File: src/rtl/can_bit_stuffer.sv
// rtl/can_bit_stuffer.sv - CAN transmit-side bit stuffer
// Inserts one complementary bit after STUFF_LEN identical line bits while stuff_en is high.
module can_bit_stuffer #(
  parameter int unsigned STUFF_LEN = 5
) (
  input  logic       clk,
  input  logic       reset,
  input  logic       bit_tick,
  input  logic       tx_bit,
  input  logic       stuff_en,
  output logic       tx,
  output logic       bit_taken,
  output logic       stuff_flag,
  output logic [3:0] run_cnt
);

  typedef enum logic [1:0] {PASS, STUFF_RUN, INSERT} state_t;

  localparam logic [3:0] LEN = 4'(STUFF_LEN);

  state_t     state, state_next;
  logic       last_bit, last_next;
  logic       tx_next, taken_next, stuff_next;
  logic [3:0] cnt_next;

  always_ff @(posedge clk) begin
    if (reset) begin
      state      <= PASS;
      tx         <= 1'b1;
      last_bit   <= 1'b1;
      run_cnt    <= 4'd0;
      bit_taken  <= 1'b0;
      stuff_flag <= 1'b0;
    end else begin
      state      <= state_next;
      tx         <= tx_next;
      last_bit   <= last_next;
      run_cnt    <= cnt_next;
      bit_taken  <= taken_next;
      stuff_flag <= stuff_next;
    end
  end

  // A stuff bit already owed when stuff_en drops is still sent before PASS.
  always_comb begin
    state_next = state;
    if (bit_tick) begin
      case (state)
        PASS:      if (stuff_en) state_next = STUFF_RUN;
        STUFF_RUN: begin
          if (!stuff_en)             state_next = PASS;
          else if (cnt_next == LEN)  state_next = INSERT;
        end
        INSERT:    state_next = stuff_en ? STUFF_RUN : PASS;
        default:   state_next = PASS;
      endcase
    end
  end

  always_comb begin
    tx_next    = tx;
    last_next  = last_bit;
    cnt_next   = run_cnt;
    taken_next = 1'b0;
    stuff_next = 1'b0;
    if (bit_tick) begin
      case (state)
        STUFF_RUN: begin
          tx_next    = tx_bit;
          last_next  = tx_bit;
          taken_next = 1'b1;
          if (!stuff_en)
            cnt_next = 4'd0;
          else if (tx_bit != last_bit)
            cnt_next = 4'd1;
          else if (run_cnt < LEN)
            cnt_next = run_cnt + 4'd1;
          else
            cnt_next = LEN;
        end
        INSERT: begin
          tx_next    = ~last_bit;
          last_next  = ~last_bit;
          stuff_next = 1'b1;
          cnt_next   = 4'd1;
        end
        default: begin
          tx_next    = tx_bit;
          last_next  = tx_bit;
          taken_next = 1'b1;
          cnt_next   = stuff_en ? 4'd1 : 4'd0;
        end
      endcase
    end
  end

endmodule

File: config.mk
export PLATFORM = asap7
export DESIGN_NAME = can_bit_stuffer
export DESIGN_NICKNAME = d
export VERILOG_FILES = /design/src/rtl/can_bit_stuffer.sv
export SDC_FILE = /design/constraint.sdc
export NUM_CORES = 1
export LEC_CHECK = 0
export BUFFER_PORTS_ARGS = -buffer_cell BUFx2_ASAP7_75t_R
export CAP_MARGIN = 20
export CORE_AREA = 1 1 5.1 5.3
export CORNER = TC
export CTS_CLUSTER_DIAMETER = 15
export CTS_CLUSTER_SIZE = 24
export DETAILED_ROUTE_END_ITERATION = 10
export DIE_AREA = 0 0 6.1 6.3
export GPL_TIMING_DRIVEN = 0
export PLACE_DENSITY = 0.67
export RECOVER_POWER = 25
export SKIP_CTS_REPAIR_TIMING = 1
export SLEW_MARGIN = 20
export SYNTH_ARGS = -nofsm -noshare
export SYNTH_HDL_FRONTEND = slang
export SYNTH_SLANG_ARGS = --single-unit
export TNS_END_PERCENT = 5
File: constraint.sdc
# times in ps, capacitances in fF
create_clock -name clk -period 350 [get_ports clk]
set_input_delay 70 -clock clk [delete_from_list [all_inputs] [get_ports clk]]
set_output_delay 70 -clock clk [all_outputs]
set_load 3 [all_outputs]
==> run metrics, run 1 <==
status completed; Num CTS Buffers 3; first-pass GRT wire length 194 um; Ys Warns 1; die extent in y 6.30 um; crit share post-route 64.3%; total gr overflow 0; die width 6.10 um; final setup violation count 0; startpoint types flip-flop; fin cells 101; DIE AREA 38.4 um^2; worst min path class in -> reg; Ports 12; Max Clk Rate around 4400 MHz; worst IR drop on VDD between 1.5 and 2 mV; ys async rst share 0%; Crit. End Element flip-flop; Area Overhead vs Synth 25.5%; final WL 115 um; cell taking the most area after synthesis DFFHQNx1; CTS tree done; startpoint of the worst hold path bit_tick; area fraction of the dominant cell type after synthesis 36.7%; crit-path cells BUFx6f -> INVx2 -> OA211x2 -> AO221x1 -> OR4x1 -> AOI211x1; # diodes 0; DR vias 553; top sig layer M5; final instance area 8.98 um^2; WL M4 15 um; Tot Pwr 70.1 uW; count of cell types in the netlist 23; port bufs 9; final net count 77; post-synthesis sequential area ratio 36.7%; initial core utilization 43.6%; Final min period 225 ps; GPL Wtd Cong 0.475; core box area 16.4 um^2; M3 routed WL ~50 um; Detailed Place HPWL 92.2 um; Leakage Power ~0.0074 uW; R2R depth 6; antenna violation net count after detailed routing 0; CTS clk-pin slew, worst paths roughly 18 ps; Max-cap violations 0; Max stage delay cell, worst path DFFHQNx1; Post-DP Area 8.69 um^2; H-tree levels 1; clock network latency to the later pin of the worst-skew pair 38 ps; max-slew violation count 0; DRC violations left 0; WHS Path Cells 2; filler cell count 101; WL M2 44 um; Root Buffer BUFx2; Mapped Avg Cell Area 0.123 um^2; share of layout cells above drive strength 1 a little over a third; most frequent cells after synthesis 12 x INVx1, 9 x DFFHQNx1, 4 x AND3x1, 4 x AO21x1, 4 x OA21x2; DR iter-0 viols 0; max incr delay on CP 55 ps; Placed Cells 97; Setup TNS 0 ps; Synth Cell Area 7.16 um^2; routed length per placed instance 1.14 um; largest cells by area after synthesis DFFHQNx1 37%, INVx1 7.3%, OA21x2 5.7%; worst r2r src state[0]; Top FF cell, synth DFFHQNx1; register area 2.62 um^2; Required @ worst endpoint approximately 380 ps; CTS sink cnt 9; DR vias/cell ~5.5; Worst Skew 2.22 ps; TritonRoute pass-1 iters 1; largest net degree at the start of global routing 10; Worst R2R End state[1]; worst-case clock buffer depth 2; critical path type reg -> reg; PD cells 7800 nW/um^2; synthesized net count 63; multi-input logic area 3.59 um^2; Reg2Reg Setup Slack 125 ps; vias in the first global route 494; GRT Total Usage under 10%; crit-path max FO 7; CP arrival 252 ps; count leader, synth INVx1; flops & latches, synth 9; RSZ-0062 raised after global routing false; Rel. slew slack 82.4%; worst-margin pin slew around 56 ps; Worst Hold Path EP bit_taken; Mapped Cells just under 60; row count 15; Hold Fails Final Rpt 0
[flip-flops by register name, indices dropped and copies added (netlist names)]
| name | cells |
|---|---|
| run_cnt | 4 |
| state | 2 |
| bit_taken | 1 |
| stuff_flag | 1 |
| last_bit | 1 |
[critical path: cells and delay by family (launching register included)]
family	cells	cell delay (ps)
buffers and inverters	2	31
AND/OR/NAND/NOR	1	41
flip-flops	1	55
AO/OA/AOI/OAI	3	85
[worst max-delay path by stage]
stage / from / cells after the start / end / slack [ps]
after global routing: last_bit / 5 / state[1] / 119
final: state[0] / 6 / state[1] / 125
after global placement: stuff_en / 6 / state[1] / 95
after CTS: last_bit / 5 / state[1] / 125
after floorplan: bit_tick / 5 / state[1] / 116
after detailed placement: stuff_en / 6 / state[1] / 94
[kinds of logic after synthesis]
group                     share of synthesized area [%]
and+or+nand+nor                                    22.4
buffers and inverters                              13.2
AOI/OAI and AO/OA                                  23.2
DFF                                                36.7
xor gates and xnor gates                           4.48
[cell usage in the layout, fill, tap and decap left out, types with 2 or more instances in the layout]
master,netlist,layout
AND4x1,3,3
NOR3x1,2,2
DFFHQNx1,9,9
NAND2x1,2,2
AO21x1,4,4
AND3x1,4,4
BUFx6f,2,2
OR3x1,2,2
BUFx2,1,14
OA211x2,2,2
OA21x2,4,4
INVx1,12,12
[metal layers]
| metal | up-vias | GRT usage (%) |
|---|---|---|
| M4 | 9 | 2.98 |
| M3 | 36 | 6.59 |
| M2 | 287 | 8.10 |
| M1 | 221 | - |
| M5 | 0 | 2.18 |
| M6 | 0 | 0 |
| M7 | - | 0 |
[layout make-up]
cell class	count	area share [%]
Multi-Input combinational cell	33	39.9
Sequential cell	9	29.2
Tap cell	30	9.74
Timing Repair Buffer	9	7.31
Inverter	13	6.49
Buffer	3	4.06
Clock buffer	4	3.25
[where the power goes]
group	switching, uW	total [uW]	internal [uW]
sequential	0.788	32.8	32.0
combinational	7.75	15.1	7.39
clock	10.6	22.2	11.5
total	19.2	70.1	50.9
[per-stage QoR]
stage                     utilization [%]  hold WS, ps  setup WS [ps]
after detailed placement             53.0         69.4           94.0
after CTS                            54.8         47.8            125
after floorplan                         -         64.4            116
after global placement               53.0         69.4           94.8
final                                54.8         48.2            125
after global routing                 54.8         47.4            119
Note: power is estimated with default switching activity, not from simulation.
==> run 2: changes to the inputs <==
==> constraint.sdc (replaced) <==
# times in ps, capacitances in fF
create_clock -name clk -period 210 [get_ports clk]
set_input_delay 42 -clock clk [delete_from_list [all_inputs] [get_ports clk]]
set_output_delay 42 -clock clk [all_outputs]
set_load 3 [all_outputs]
==> run metrics, run 2 (synthesized netlist as in run 1, its figures left out) <==
status complete, but fails checks (was completed); failing checks negative setup slack; DR vias/cell 5.31 (was 5.48); most common cell after layout, fill and taps aside BUFx2 (unchanged); share of layout cells above drive strength 1 41.3% (was 36.6%); CP startpoint last_bit (was state[0]); GPL Wtd Cong 0.475 (unchanged); power share of the combinational group 24.1% (was 21.6%); Hold Fails Final Rpt 0 (unchanged); # diodes 0 (unchanged); final net count 81 (was 77); TritonRoute pass-1 iters 2 (was 1); internal power 88.1 uW (was 50.9 uW); final setup violation count 2 (was 0); Post-DP Area 8.69 um^2 (unchanged); crit path to state[1] (unchanged); total gr overflow 0 (unchanged); Max-cap violations 0 (unchanged); vias in the first global route 494 (unchanged); routed length per placed instance 1.13 um (was 1.14 um); DRC violations left 0 (unchanged); worst-case clock buffer depth 2 (unchanged); final WL 119 um (was 115 um); Tot Pwr 121 uW (was 70.1 uW); Top reg by flops run_cnt (unchanged); max-slew violation count 0 (unchanged); Detailed Place HPWL 92.2 um (unchanged); Root Buffer BUFx2 (unchanged); Final min period 221 ps (was 225 ps); filler cell count 99 (was 101); worst min path class in -> reg (unchanged); H-tree levels 1 (unchanged); core box area 16.4 um^2 (unchanged); worst-margin pin slew 57.4 ps (was 56.4 ps); Worst Skew 2.03 ps (was 2.22 ps); worst IR drop on VDD 2.91 mV (was 1.73 mV); Placed Cells 97 (unchanged); critical path type reg -> reg (unchanged); die extent in y 6.30 um (unchanged); final setup margin -11.3 ps (was 125 ps); CTS tree done (unchanged); Num CTS Buffers 3 (unchanged); R2R depth 5 (was 6); GRT Total Usage 3.96% (unchanged); Clock power frac 30.7% (was 31.6%); startpoint types flip-flop (unchanged); DR iter-0 viols 5 (was 0); Worst R2R End state[1] (unchanged); most frequent cells in the layout 14 x BUFx2, 12 x INVx1, 9 x DFFHQNx1 (unchanged); Area Overhead vs Synth 30.5% (was 25.5%); CP arrival 247 ps (was 252 ps); crit share post-route 105% (was 64.3%); register area 2.62 um^2 (unchanged); worst r2r src last_bit (was state[0]); Crit. End Element flip-flop (unchanged); crit-path max FO 3 (was 7); PD cells 13000 nW/um^2 (was 7800 nW/um^2); WL M4 14 um (was 15 um); antenna violation net count after detailed routing 0 (unchanged); Rel. slew slack 82.0% (was 82.4%); RSZ-0062 raised after global routing true (was false); Largest regs run_cnt x4, state x2 (unchanged); largest net degree at the start of global routing 10 (unchanged); M3 routed WL 54 um (was 50 um); Ports 12 (unchanged); initial core utilization 43.6% (unchanged); Largest register FFs 4 (unchanged); multi-input logic area 3.60 um^2 (was 3.59 um^2); top sig layer M5 (unchanged); clock network latency to the later pin of the worst-skew pair 39 ps (was 38 ps); WL M2 44 um (unchanged); register share of total power 45.2% (was 46.8%); Leakage Power 0.00794 uW (was 0.00741 uW); DIE AREA 38.4 um^2 (unchanged); CTS sink cnt 9 (unchanged); DR vias 558 (was 553); port bufs 9 (unchanged); row count 15 (unchanged); first-pass GRT wire length 194 um (unchanged); Max Clk Rate 4520 MHz (was 4440 MHz); die width 6.10 um (unchanged); Reg2Reg Setup Slack -11 ps (was 125 ps); fin cells 105 (was 101); Required @ worst endpoint 236 ps (was 377 ps); switching part of the total 27.2% (was 27.3%); switching pwr 32.9 uW (was 19.2 uW); Setup TNS -18.0 ps (was 0 ps); final instance area 9.35 um^2 (was 8.98 um^2); CTS clk-pin slew, worst paths 18 ps (about the same)
-- run 2: cell types whose count changed in the layout (fill, tap and decap cells not counted), sizes merged --
cell  previous run  this run
BUF             16        20
-- run 2: power by group through the flow --
stage	Clock [uW]	Sequential (uW)	Combinational [uW]
6_report	37.2	54.7	29.2
5_1_grt	39.1	54.7	30.5
2_1_floorplan	0	56.3	21.1
4_1_cts	37.3	54.7	25.2
3_3_place_gp	0	56.4	24.9
3_5_place_dp	0	56.4	25.2
-- run 2: how the worst min path moves through the flow --
stage	slack [ps]	depth (start not counted)	endpoint	startpoint
floorplan	61	2	bit_taken	bit_tick
global placement	64	2	bit_taken	bit_tick
detailed placement	63	2	bit_taken	bit_tick
CTS	20	2	bit_taken	bit_tick
global route	19	2	bit_taken	bit_tick
finish	20	2	bit_taken	bit_tick
-- run 2: layout make-up --
| class | count | area share (%) |
|---|---|---|
| well taps | 30 | 9.36 |
| flip-flops and latches | 9 | 28.1 |
| multi-input cells | 33 | 38.5 |
| inverters | 13 | 6.24 |
| clock buffers | 4 | 3.12 |
| repair buffers | 13 | 10.8 |
| plain buffers | 3 | 3.90 |
-- run 2: stage by stage --
step / utilization (%) / hold WS, ps / setup WS (ps)
floorplan: - / 61.4 / -10.8
global placement: 53.0 / 63.6 / -17.2
detailed placement: 53.0 / 63.5 / -18.0
CTS: 54.8 / 19.8 / -15.4
global route: 57.0 / 19.4 / -17.3
finish: 57.0 / 19.5 / -11.3
-- run 2: worst max-delay path: stages, from the launching register on --
cell and delay, ps:
DFFHQNx1 60, XOR2x2 40, AND3x2 33, AOI21x1 17, OR4x1 42, AOI211x1 15
-- run 2: routing by layer --
layer / GRT usage (%) / vias up
M1: - / 229
M5: 2.18 / 0
M7: 0 / -
M4: 2.98 / 8
M3: 6.59 / 25
M2: 8.10 / 296
M6: 0 / 0
